$ cat src/rtl/rv32i_pkg.sv
// Shared definitions for the RV32I instruction memory: default fault word
// and the load-controller state encoding.
package rv32i_pkg;

  localparam logic [31:0] NOP_INSTR = 32'h0000_0013;

  typedef enum logic {
    ST_RUN  = 1'b0,
    ST_LOAD = 1'b1
  } ld_state_t;

endpackage

$ cat src/rtl/instr_mem_array.sv
// Word storage with one synchronous write port and one combinational read port;
// the read port decodes byte addresses and flags misaligned/out-of-range fetches.
module instr_mem_array
  import rv32i_pkg::*;
#(
  parameter int          DEPTH    = 32,
  parameter logic [31:0] NOP_WORD = NOP_INSTR,
  localparam int         AW       = $clog2(DEPTH)
) (
  input  logic          clk,
  input  logic          wr_en,
  input  logic [AW-1:0] wr_idx,
  input  logic [31:0]   wr_data,
  input  logic [31:0]   rd_addr,
  output logic [31:0]   rd_data,
  output logic          rd_fault
);

  // Contents start as NOP at elaboration and are never cleared by reset.
  logic [31:0] mem [DEPTH] = '{default: NOP_WORD};

  always_ff @(posedge clk) begin
    if (wr_en) mem[wr_idx] <= wr_data;
  end

  assign rd_fault = (rd_addr[1:0] != 2'b00) || (rd_addr[31:AW+2] != '0);
  assign rd_data  = rd_fault ? NOP_WORD : mem[rd_addr[AW+1:2]];

endmodule

$ cat src/rtl/instr_mem_rv32i.sv
// RV32I instruction memory: fixed-latency fetch port plus a streaming program
// loader that owns the write port while in LOAD.
module instr_mem_rv32i
  import rv32i_pkg::*;
#(
  parameter int          DEPTH    = 32,
  parameter int          RD_LAT   = 1,
  parameter logic [31:0] NOP_WORD = NOP_INSTR
) (
  input  logic                     CLK,
  input  logic                     RST_N,
  input  logic                     REQ_VALID,
  output logic                     REQ_READY,
  input  logic [31:0]              ADDR,
  output logic                     RSP_VALID,
  output logic [31:0]              INSTR,
  output logic                     FAULT,
  input  logic                     LD_START,
  input  logic                     LD_EN,
  input  logic [31:0]              LD_DATA,
  input  logic                     LD_END,
  output logic [$clog2(DEPTH):0]   LD_CNT,
  output logic                     LD_DONE
);

  localparam int AW    = $clog2(DEPTH);
  localparam int CNT_W = AW + 1;

  ld_state_t   state;
  logic        accept;
  logic        wr_en;
  logic        last_word;
  logic [31:0] rd_data;
  logic        rd_fault;
  logic        sel_vld;
  logic [31:0] sel_instr;
  logic        sel_fault;

  assign REQ_READY = (state == ST_RUN) && !LD_START;
  assign accept    = REQ_VALID && REQ_READY;
  assign wr_en     = (state == ST_LOAD) && LD_EN;
  assign last_word = (LD_CNT == CNT_W'(DEPTH - 1));

  instr_mem_array #(
    .DEPTH    (DEPTH),
    .NOP_WORD (NOP_WORD)
  ) u_array (
    .clk      (CLK),
    .wr_en    (wr_en),
    .wr_idx   (LD_CNT[AW-1:0]),
    .wr_data  (LD_DATA),
    .rd_addr  (ADDR),
    .rd_data  (rd_data),
    .rd_fault (rd_fault)
  );

  always_ff @(posedge CLK or negedge RST_N) begin
    if (!RST_N) begin
      state   <= ST_RUN;
      LD_CNT  <= '0;
      LD_DONE <= 1'b0;
    end else begin
      LD_DONE <= 1'b0;
      case (state)
        ST_RUN: begin
          if (LD_START) begin
            state  <= ST_LOAD;
            LD_CNT <= '0;
          end
        end
        ST_LOAD: begin
          if (LD_EN) LD_CNT <= LD_CNT + CNT_W'(1);
          if (LD_END || (LD_EN && last_word)) begin
            state   <= ST_RUN;
            LD_DONE <= 1'b1;
          end
        end
        default: state <= ST_RUN;
      endcase
    end
  end

  // stage p0: data is captured at acceptance, so a load that starts right
  // after cannot disturb fetches already in flight
  generate
    if (RD_LAT == 2) begin : g_lat2
      logic        vld_p0;
      logic [31:0] instr_p0;
      logic        fault_p0;

      always_ff @(posedge CLK or negedge RST_N) begin
        if (!RST_N) vld_p0 <= 1'b0;
        else        vld_p0 <= accept;
      end

      always_ff @(posedge CLK) begin
        if (accept) begin
          instr_p0 <= rd_data;
          fault_p0 <= rd_fault;
        end
      end

      assign sel_vld   = vld_p0;
      assign sel_instr = instr_p0;
      assign sel_fault = fault_p0;
    end else begin : g_lat1
      assign sel_vld   = accept;
      assign sel_instr = rd_data;
      assign sel_fault = rd_fault;
    end
  endgenerate

  // stage p1: response register, holds the last response while idle
  always_ff @(posedge CLK or negedge RST_N) begin
    if (!RST_N) begin
      RSP_VALID <= 1'b0;
      INSTR     <= NOP_WORD;
      FAULT     <= 1'b0;
    end else begin
      RSP_VALID <= sel_vld;
      if (sel_vld) begin
        INSTR <= sel_instr;
        FAULT <= sel_fault;
      end
    end
  end

endmodule

$ cat config.mk
export PLATFORM = asap7
export DESIGN_NAME = instr_mem_rv32i
export DESIGN_NICKNAME = d
export VERILOG_FILES = /design/src/rtl/rv32i_pkg.sv /design/src/rtl/instr_mem_array.sv /design/src/rtl/instr_mem_rv32i.sv
export SDC_FILE = /design/constraint.sdc
export NUM_CORES = 1
export LEC_CHECK = 0
export ABC_AREA = 0
export BUFFER_PORTS_ARGS = -buffer_cell BUFx2_ASAP7_75t_R
export CAP_MARGIN = 20
export CORE_UTILIZATION = 60
export CORNER = BC
export CTS_BUF_LIST = BUFx4_ASAP7_75t_R
export DETAILED_ROUTE_END_ITERATION = 6
export PLACE_DENSITY = 0.9
export SLEW_MARGIN = 40
export SYNTH_ARGS = -nofsm -noshare
export SYNTH_HDL_FRONTEND = slang
export SYNTH_SLANG_ARGS = --single-unit
$ cat constraint.sdc
# times in ps, capacitances in fF
create_clock -name CLK -period 500 [get_ports CLK]
set_clock_uncertainty 5 [all_clocks]
set_input_delay 25 -clock CLK [delete_from_list [all_inputs] [get_ports CLK]]
set_output_delay 25 -clock CLK [all_outputs]
set_load 0.5 [all_outputs]
======== After elaboration in Yosys (flattened, before gate mapping) ========
Memory sizes are Yosys's and may differ from the RTL's.
Cells that the tools add are included.
operators by class
  add/sub/neg operators ................... 1
  equality and inequality tests ........... 3
  muxes and demuxes ....................... 11
  bitwise gates (word level) .............. 1
  reduce and logical (&&, ||, !) cells .... 10
operators by type and width
  kind                   count
  $mux W32               1
  $reduce_bool A25 Y1    1
  $mux W6                2
  $pmux W6 S2            1
  $add A6 B1 Y6 const B  1
  $eq A6 B5 Y1 const B   1
  $mux W1                6
  $logic_and A1 B1 Y1    4
  $ne A2 B2 Y1 const B   2
  $logic_or A1 B1 Y1     2
  $pmux W1 S2            1
  $reduce_and A2 Y1      1
  $reduce_bool A2 Y1     1
  $logic_not A1 Y1       1
  $not A1 Y1             1
word-level totals
  bits in registers ....................... 42
  memory bits (writable) .................. 1024
  output and inout port bits .............. 42
  word-level logic and storage cells ...... 33
  memories ................................ 1
memories
  memory       depth  width  rd ports  clocked after memory_dff  write ports  line                   RTL
  u_array.mem  32     32     1         0                         1            instr_mem_array.sv:20  logic [31:0] mem [DEPTH] = '{default: NOP_WORD};

======== Depth between registers and ports, before layout ========
Gate-level depths: netlist of run 1.
  word-level depth ........................ 5
  mapped depth ............................ 9

======== By module ========
From an unflattened synthesis of run 1, not the netlist that was laid out.
unflattened totals
  cells, all modules ...................... 5606
  area, all modules ....................... 711.985 um2
by module, submodules not included
  module           times used  cells each  area an instance (um2)  seq. area each (um2)
  instr_mem_array  1           5400        682.111                 298.598
  instr_mem_rv32i  1           206         29.874                  15.921

======== Least setup slack after synthesis of run 1 ========
Ideal clock, no wire load.
  kind .................................... register -> register
  start point ............................. register state
  end point ............................... memory u_array.mem[10][4]
  library setup time ...................... 7.8 ps
  arrival ................................. 211.4 ps
  setup slack ............................. 275.8 ps
  cell stages (with the launch flop) ...... 9
  buffers on the path ..................... 3
  cell sequence ........................... DFFASRHQNx1 -> INVx1 -> AND3x1 -> BUFx2 -> AND3x1 -> BUFx3 -> BUFx3 -> NOR2x1 -> AO21x1
between the ends
  cells in the longest elaborated chain, start to end .. 3
RTL lines
  item                           line                   RTL
  from (decl)                    instr_mem_rv32i.sv:29  ld_state_t state;
  from (signal assigned)         instr_mem_rv32i.sv:59  state <= ST_RUN;
  from (signal assigned)         instr_mem_rv32i.sv:67  state <= ST_LOAD;
  from (signal assigned)         instr_mem_rv32i.sv:74  state <= ST_RUN;
  $logic_and A1 B1 Y1            instr_mem_rv32i.sv:41  assign wr_en = (state == ST_LOAD) && LD_EN;
  $mux W1                        instr_mem_array.sv:23  if (wr_en) mem[wr_idx] <= wr_data;
  $mux W1 (not written as such)  instr_mem_array.sv:23
  to (decl)                      instr_mem_array.sv:20
Every way passes these cells.

======== Worst setup path after layout of run 1 ========
  start point ............................. register state
  end point ............................... memory u_array.mem[12][11]
Same word-level chain as after synthesis.

==> results of run 1 <==
## cells by family (layout without fill, tap and decap cells)
group	Yosys count	after routing	synth area share [%]
buf+inv	975	1109	8.616
simple gates	1758	1758	22.07
xor+xnor	1	1	0.02281
other cells	1	42	0.006222
flops	1066	1066	44.74
compound gates	1761	1761	24.54
## cell usage after synthesis (3+ instances only)
cell,count
AND4x1,4
OR5x1,4
BUFx2,382
NAND2x1,408
OA222x2,3
BUFx4f,7
AND2x4,3
NOR2x2,3
OR2x2,24
INVx1,451
BUFx6f,5
AO22x1,12
OR3x1,65
DFFHQNx1,1024
AO21x1,1145
INVx2,3
NOR2x1,1034
AO221x1,22
OA211x2,430
OA21x2,74
AO32x1,31
OA33x2,20
AOI21x1,24
AND3x1,19
BUFx3,125
AND2x2,135
OR4x1,58
DFFASRHQNx1,42
## sequential cells by signal, summed over array words and instances (netlist names)
register and count:
FAULT 1, INSTR 32, LD_CNT 6, LD_DONE 1, RSP_VALID 1, state 1
u_array.mem 1024
## through the flow
stage | setup slack, ps | cell area, µm²
floorplan | 275.8 | 704.8
global placement | 111.7 | 691.7
detailed placement | 102.2 | 692.3
CTS | 172.1 | 731.3
global route | 148.2 | 734.3
finish | 151.0 | 734.3
## worst max path at each step
stage / cells past startpoint / slack (ps) / to
floorplan: 8 / 276 / u_array.mem[10][4]
global placement: 7 / 112 / INSTR[16]
detailed placement: 7 / 102 / INSTR[15]
CTS: 8 / 172 / u_array.mem[2][26]
global route: 7 / 148 / u_array.mem[12][1]
finish: 7 / 151 / u_array.mem[12][11]
## layout make-up
cell class              count  area [µm²]  share of cell area [%]
multi-input cells        3520       328.3                   44.71
flip-flops and latches   1066       314.5                   42.83
repair buffers            378       33.30                   4.535
clock buffers             251       25.62                   3.489
inverters                 455       19.99                   2.722
well taps                 316       9.215                   1.255
tie cells                  42       1.837                  0.2502
clock inverters            25       1.487                  0.2025
## timing repair
| item | CTS | global route |
|---|---|---|
| hold buffers | 164 | 1 |
| setup endpoints to repair | 0 | 0 |
| hold endpoints to repair | 1078 | 1 |
## where the power goes
group	total (W)	internal (W)	switching, W
combinational	0.00206	0.00121	0.000855
sequential	0.00489	0.00436	0.000533
clock	0.00235	0.00120	0.00115
total	0.00931	0.00677	0.00254
## critical path, delay by kind of cell, from the launching register on
kind                   cells  cell delay, ps
AO/OA/AOI/OAI              1              17
buffers and inverters      2              65
flip-flops                 1              58
AND/OR/NAND/NOR            4             154
## metal layers
layer / vias to the layer above / share of wire (%) / global-route usage, %
M2: 26240 / 32 / 31.81
M4: 439 / 16 / 4.186
M3: 4022 / 50 / 30.31
M5: 11 / 2.5 / 2.788
M6: 6 / 0.057 / 0.03308
M7: - / 0.095 / 0.1140
M1: 18513 / - / -
==> impl_metrics.json, run 1 <==
{
  "post-route-period-util_pct": 69.80,
  "ctsHtreeMaxLevel": 4,
  "rrSetupSlack_ps": 151,
  "drive_gt1_share_pct": 23.91,
  "final_common_cell": "AO21x1",
  "clk_latency_ps": 95,
  "die_x_um": 36.23,
  "cts_resized": 0,
  "status": "complete, no violations",
  "fmax_mhz": 2865,
  "fin_hold_ws_ps": 7.420,
  "hold_viol_final": 0,
  "hold_path_class": "input port to register",
  "route.m3.wl_um": 7896,
  "max_stage_delay_ps": 68,
  "crit_chain": "INVx1 -> AND3x1 -> AND2x2 -> AND2x2 -> BUFx6f -> NOR2x1 -> AO21x1",
  "place.gp.congestion": 0.5935,
  "tightest_slew_ps": 192.0,
  "layout.nets": 5705,
  "min_path_cells": 5,
  "drt-vias-per-instance": 8.133,
  "final_core_util_pct": 63.14,
  "grt_max_degree": 103,
  "cts_sinks": 1066,
  "finalSetupViolCount": 0,
  "synth_top_area_cell": "DFFHQNx1",
  "rows": 126,
  "layout_common_cells": "AO21x1, NOR2x1, DFFHQNx1, INVx1, OA211x2",
  "worstSetupStartpointType": "register",
  "final.setup.tns_ps": 0,
  "drt-pass1-iter-count": 4,
  "dp.cells": 5602,
  "ys.flop_type": "DFFHQNx1",
  "wl_um": 15870,
  "yosys_warnings": 1,
  "drtAntennaViolNets": 0,
  "port_buffers": 111,
  "crit-reg2reg-launch": "state",
  "yosysTopAreaCellShare_pct": 42.48,
  "synthCells": 5562,
  "synthArstFlopShare_pct": 3.940,
  "cp_max_fo": 39,
  "clkTransAtPathRegs_ps": 15,
  "cp.required_ps": 583,
  "relSlewSlack_pct": 39.99,
  "cp-startpoint": "state",
  "power_leakage_nw": 450.8,
  "crit_type": "register to register",
  "avgRoutedWirePerCell_um": 2.621,
  "cp_slowest_cell": "AND2x2",
  "num-fill-cells": 5127,
  "syn_area_um2": 703.0,
  "dr_wl_m4_um": 2549,
  "peakVddDrop_mv": 3.714,
  "power_density_nw_per_um2": 12680,
  "dpl.hpwl_um": 9364,
  "cts_max_path_buffers": 3,
  "arrival_ps": 432,
  "cts_tree": "done",
  "grt.total_usage_pct": 14.24,
  "cts_made_buffers": 172,
  "grt_pass1_vias": 44238,
  "critPathMostFrequentCell": "AND2x2",
  "io_pins": 112,
  "postSynthAreaPerCell_um2": 0.1264,
  "min_period_ps": 349.0,
  "overflow": 0,
  "vias": 49231,
  "min-delay-start": "LD_DATA[29]",
  "maxSlewViolCount": 0,
  "drc_errors": 0,
  "grt_first_pass_wirelength_um": 23860,
  "root_buffer": "BUFx4",
  "postCtsSetupBuffers": 0,
  "core_um2": 1163,
  "rsz0062_at_grt": "false",
  "die-area_um2": 1313,
  "ys_seq_area_share_pct": 44.74,
  "first_iter_violations": 1514,
  "syn2layout_area_growth_pct": 4.453,
  "hold_end": "u_array.mem[3][29]",
  "synth_area_leaders": "DFFHQNx1, AO21x1, NOR2x1",
  "finalPower_w": 0.009308,
  "start_util_pct": 60.45,
  "ys_ff_latch": 1066,
  "ys_types": 33,
  "cap_violations": 0,
  "antenna_cells": 0,
  "die_h_um": 36.23,
  "endpoint_kind": "register",
  "ff2ff_path_depth": 7,
  "wl_m2_um": 5001,
  "fin_cells": 6053,
  "r2r_end": "u_array.mem[12][11]"
}
No activity file was read; power rests on OpenSTA's default activity.
==> inputs of run 2 (changes only) <==
--- a/config.mk
+++ b/config.mk
@@ -5,7 +5,7 @@
 export SDC_FILE = /design/constraint.sdc
 export NUM_CORES = 1
 export LEC_CHECK = 0
-export ABC_AREA = 0
+export ABC_AREA = 1
 export BUFFER_PORTS_ARGS = -buffer_cell BUFx2_ASAP7_75t_R
 export CAP_MARGIN = 20
 export CORE_UTILIZATION = 60
==> constraint.sdc (replaced) <==
# times in ps, capacitances in fF
create_clock -name CLK -period 344 [get_ports CLK]
set_clock_uncertainty 5 [all_clocks]
set_input_delay 17.2 -clock CLK [delete_from_list [all_inputs] [get_ports CLK]]
set_output_delay 17.2 -clock CLK [all_outputs]
set_load 0.5 [all_outputs]
==> impl_metrics.json, run 2 <==
{
  "synthArstFlopShare_pct": 3.940,
  "yosys_warnings": 1,
  "synth_comb_area_leader": "compound AO/OA/AOI/OAI gates",
  "vias": 54081,
  "cts_resized": 0,
  "largest_reg_flops": 1024,
  "die-area_um2": 1408,
  "power_leakage_nw": 503.6,
  "syn2layout_area_growth_pct": 5.547,
  "post-route-period-util_pct": 93.03,
  "clkTransAtPathRegs_ps": 14,
  "synth_simple_gate_area_share_pct": 19.10,
  "grt_first_pass_wirelength_um": 27530,
  "avgRoutedWirePerCell_um": 2.816,
  "yosysMostFrequentCell": "DFFHQNx1",
  "postSynthAreaPerCell_um2": 0.1293,
  "layout.nets": 6185,
  "cp_max_fo": 40,
  "arrival_ps": 401,
  "ys_seq_area_share_pct": 41.54,
  "endpoint_kind": "register",
  "cts_tree": "done",
  "synthAdderAreaFrac_pct": 0,
  "r2r_end": "u_array.mem[25][16]",
  "hold_viol_final": 0,
  "cts_max_path_buffers": 3,
  "ys_types": 32,
  "wl_um": 18480,
  "place.gp.congestion": 0.5896,
  "clk_latency_ps": 99,
  "synth_area_leaders": "DFFHQNx1, OA21x2, NAND2x1",
  "cts_made_buffers": 175,
  "ys_ff_latch": 1066,
  "rsz0062_at_grt": "false",
  "core_um2": 1255,
  "drive_gt1_share_pct": 29.25,
  "overflow": 0,
  "min-delay-start": "LD_DATA[19]",
  "min_path_cells": 5,
  "drt-pass1-iter-count": 4,
  "finalPower_w": 0.01236,
  "regMostFlops": "u_array.mem",
  "cts_sinks": 1066,
  "rows": 131,
  "rrSetupSlack_ps": 24,
  "yosysTopAreaCellShare_pct": 39.43,
  "num-fill-cells": 5677,
  "crit_type": "register to register",
  "power_density_nw_per_um2": 15460,
  "io_pins": 112,
  "drc_errors": 0,
  "antenna_cells": 0,
  "largestRegisters": "u_array.mem x1024, INSTR x32, LD_CNT x6",
  "crit-reg2reg-launch": "state",
  "syn_area_um2": 757.2,
  "status": "complete, no violations",
  "synth_top_area_cell": "DFFHQNx1",
  "relSlewSlack_pct": 22.25,
  "die_h_um": 37.52,
  "finalSetupViolCount": 0,
  "drt-vias-per-instance": 8.244,
  "cap_violations": 0,
  "root_buffer": "BUFx4",
  "hold_path_class": "input port to register",
  "ff2ff_path_depth": 9,
  "fmax_mhz": 3125,
  "hold_end": "u_array.mem[25][19]",
  "ys.flop_type": "DFFHQNx1",
  "die_x_um": 37.52,
  "synth_xor_area_share_pct": 0,
  "first_iter_violations": 1092,
  "maxSlewViolCount": 0,
  "grt.total_usage_pct": 15.64,
  "synthCells": 5856,
  "dpl.hpwl_um": 11030,
  "synth_compound_area_share_pct": 31.24,
  "grt_pass1_vias": 48449,
  "start_util_pct": 60.34,
  "worstSetupStartpointType": "register",
  "ctsHtreeMaxLevel": 4,
  "min_period_ps": 320.0,
  "layout_common_cells": "DFFHQNx1, NAND2x1, OA21x2, AO21x1, NOR2x1",
  "final_common_cell": "DFFHQNx1",
  "port_buffers": 111,
  "drtAntennaViolNets": 0,
  "final.setup.tns_ps": 0,
  "tightest_slew_ps": 248.8,
  "peakVddDrop_mv": 5.100,
  "grt_max_degree": 76,
  "cp.required_ps": 425,
  "synth_common_cells": "DFFHQNx1, NAND2x1, OA21x2"
}
## run 2: area by class of cell
type                       count  area [µm²]  share of cell area (%)
multi-input combinational   3927       381.2                   47.70
sequential                  1066       314.5                   39.35
timing repair buffer         544       47.33                   5.922
clock buffer                 260       26.54                   3.320
inverter                     359       16.15                   2.021
tap                          328       9.564                   1.197
clock inverter                34       2.085                  0.2609
tie                           42       1.837                  0.2299
## run 2: routing by layer
metal	up-vias	wire [µm]	GRT usage, %
M1	19662	-	-
M2	29112	5707	36.68
M3	4791	8931	31.81
M4	498	3321	4.955
M5	18	502	2.951
M6	0	14	0
M7	-	0	0
## run 2: critical path: stages, from the launching register on
cell,delay [ps]
DFFASRHQNx1,54
INVx3,15
AND2x4,18
AND3x1,52
BUFx3,30
NAND2x2,9
BUFx6f,21
NAND2x1,26
OA21x2,19
BUFx2,13
## run 2: report_power, final
group	internal (W)	switching (W)
Sequential	0.00584	0.000409
Clock	0.00181	0.00174
Combinational	0.00127	0.00129
Total	0.00892	0.00344
## run 2: repair_timing
action                    CTS  global route
setup buffers               0             0
hold endpoints to repair  904            10
hold buffers              260             4
## run 2: through the flow
stage	cell area (µm²)	worst slack, ps	utilization, %	instances	hold WS [ps]
after floorplan	759.0	135.0	-	5897	-13.59
after detailed placement	750.7	61.21	59.82	6000	31.42
final	799.2	23.96	63.69	6560	4.445
after global placement	750.7	62.42	59.82	6000	31.36
after CTS	798.3	37.93	63.61	6554	0.1393
after global routing	799.2	24.44	63.69	6560	0.4323
## run 2: logic make-up (layout without fill, tap and decap cells)
family / count (synthesis) / after routing
buffers and inverters: 862 / 1197
and+or+nand+nor: 1622 / 1622
other: 1 / 42
DFF: 1066 / 1066
AOI/OAI and AO/OA: 2305 / 2305
## run 2: worst max-delay path by stage
stage | startpoint | end | slack [ps] | cells after the start
final | state | u_array.mem[25][16] | 24 | 9
after detailed placement | state | u_array.mem[21][29] | 61 | 7
after floorplan | state | u_array.mem[24][11] | 135 | 8
after global routing | state | INSTR[11] | 24 | 14
after global placement | state | u_array.mem[21][28] | 62 | 7
after CTS | state | INSTR[22] | 38 | 14
==> inputs of run 3 (changes only) <==
--- a/config.mk
+++ b/config.mk
@@ -13,6 +13,7 @@
 export CTS_BUF_LIST = BUFx4_ASAP7_75t_R
 export DETAILED_ROUTE_END_ITERATION = 6
 export PLACE_DENSITY = 0.9
+export RECOVER_POWER = 25
 export SLEW_MARGIN = 40
 export SYNTH_ARGS = -nofsm -noshare
 export SYNTH_HDL_FRONTEND = slang
==> impl_metrics.json, run 3 (synthesized netlist as in run 2, its figures left out) <==
{
  "status": "complete, no violations",
  "clockPowerShare_pct": 28.8,
  "overflow": 0,
  "layout_common_cells": "DFFHQNx1, NAND2x1, OA21x2, AO21x1, NOR2x1",
  "arrival_ps": 401,
  "cp.required_ps": 424,
  "final_common_cell": "DFFHQNx1",
  "avgRoutedWirePerCell_um": 2.818,
  "first_iter_violations": 1057,
  "tightest_slew_ps": 238.8,
  "finalSetupViolCount": 0,
  "post-route-period-util_pct": 93.45,
  "root_buffer": "BUFx4",
  "crit_chain": "INVx1 -> AND2x2 -> AND3x1 -> BUFx2 -> NAND2x2 -> BUFx6f -> NAND2x1 -> OA21x2 -> BUFx2",
  "antenna_cells": 0,
  "hold_path_class": "input port to register",
  "dpl.hpwl_um": 11030,
  "rows": 131,
  "grt.total_usage_pct": 15.64,
  "fmax_mhz": 3111,
  "cp_slowest_cell": "DFFASRHQNx1",
  "die_h_um": 37.52,
  "design_area_um2": 796.9,
  "p_int_w": 0.008917,
  "power_frac_comb_pct": 20.6,
  "drt-pass1-iter-count": 4,
  "wl_um": 18490,
  "cp_max_fo": 40,
  "die-area_um2": 1408,
  "critPathTopFamily": "simple AND/OR/NAND/NOR gates",
  "grt_max_degree": 76,
  "worstSetupStartpointType": "register",
  "max_stage_delay_ps": 50,
  "peakVddDrop_mv": 5.097,
  "placed_cell_area_um2": 750.7,
  "cts_made_buffers": 175,
  "drtAntennaViolNets": 0,
  "grt_first_pass_wirelength_um": 27530,
  "clk_latency_ps": 98,
  "p_sw_share_pct": 27.77,
  "min_period_ps": 321.5,
  "cp.buffers_inverters": 4,
  "grt_pass1_vias": 48449,
  "place.gp.congestion": 0.5896,
  "critPathMostFrequentCell": "BUFx2",
  "layout.nets": 6185,
  "cts_tree": "done",
  "cap_violations": 0,
  "hold_viol_final": 0,
  "endpoint_kind": "register",
  "largestRegisters": "u_array.mem x1024, INSTR x32, LD_CNT x6",
  "crit_type": "register to register",
  "cts_max_path_buffers": 3,
  "regMostFlops": "u_array.mem",
  "cts_sinks": 1066,
  "drive_gt1_share_pct": 28.82,
  "start_util_pct": 60.34,
  "relSlewSlack_pct": 25.37,
  "fin_cells": 6560,
  "drt-vias-per-instance": 8.231,
  "syn2layout_area_growth_pct": 5.241,
  "die_x_um": 37.52,
  "p_seq_share_pct": 50.6,
  "drc_errors": 0,
  "io_pins": 112,
  "final.setup.tns_ps": 0,
  "p_switching_w": 0.003428,
  "vias": 53995,
  "ctsHtreeMaxLevel": 4,
  "core_um2": 1255,
  "power_density_nw_per_um2": 15490,
  "maxSlewViolCount": 0,
  "largest_reg_flops": 1024,
  "rsz0062_at_grt": "false",
  "clkTransAtPathRegs_ps": 14,
  "power_leakage_nw": 499.5,
  "port_buffers": 111,
  "dp.cells": 6000
}
==> run 3: path summary, 6_finish.rpt <==
| path | slack (ps) | start | endpoint | depth (start not counted) |
|---|---|---|---|---|
| worst max-delay path | 23 | state | u_array.mem[25][16] | 9 |
| min in group asynchronous | 15 | RST_N | LD_CNT[1] | 9 |
| worst min-delay path | 6 | LD_DATA[19] | u_array.mem[25][19] | 5 |
| worst max register to register | 23 | state | u_array.mem[25][16] | 9 |
| worst min register to register | 40 | u_array.mem[28][1] | u_array.mem[28][1] | 2 |
| max in group asynchronous | 236 | RST_N | LD_CNT[4] | 10 |
==> run 3: tightest hold or removal path: cells and delay by family <==
kind | cells | cell delay [ps]
buffers and inverters | 4 | 76
AO/OA/AOI/OAI | 1 | 24
==> run 3: timing repair <==
action	in CTS	in global routing
hold buffers	260	4
hold endpoints to repair	904	10
setup buffers	0	0
gates resized for setup	0	0
==> run 3: cell type report <==
type,count,area (µm²)
clock buffers,260,26.54
clock inverters,34,2.085
fillers,5720,458.0
inverters,359,16.07
multi-input cells,3927,379.7
flip-flops and latches,1066,314.5
well taps,328,9.564
tie cells,42,1.837
repair buffers,544,46.55
==> run 3: through the flow <==
step	util [%]	setup WS (ps)	total power (W)	hold slack (ps)
finish	63.50	22.52	0.01235	6.425
global route	63.50	19.55	0.01260	0.4323
CTS	63.61	37.93	0.01228	0.1393
detailed placement	59.82	61.21	0.008843	31.42
global placement	59.82	62.42	0.008798	31.36
floorplan	-	135.0	0.008584	-13.59
==> run 3: routing by layer <==
layer  vias up  wire, µm  GRT usage, %
M4         480      3311         4.955
M3        4787      8944         31.81
M6           2         5             0
M7           -         4             0
M5           8       495         2.951
M2       29056      5725         36.68
M1       19662         -             -
==> run 3: power by group through the flow <==
stage	Sequential [W]	Combinational, W	Clock (W)
6_report	0.00625	0.00254	0.00355
2_1_floorplan	0.00637	0.00221	0
5_1_grt	0.00628	0.00263	0.00369
3_5_place_dp	0.00641	0.00243	0
4_1_cts	0.00625	0.00252	0.00352
3_3_place_gp	0.00640	0.00240	0
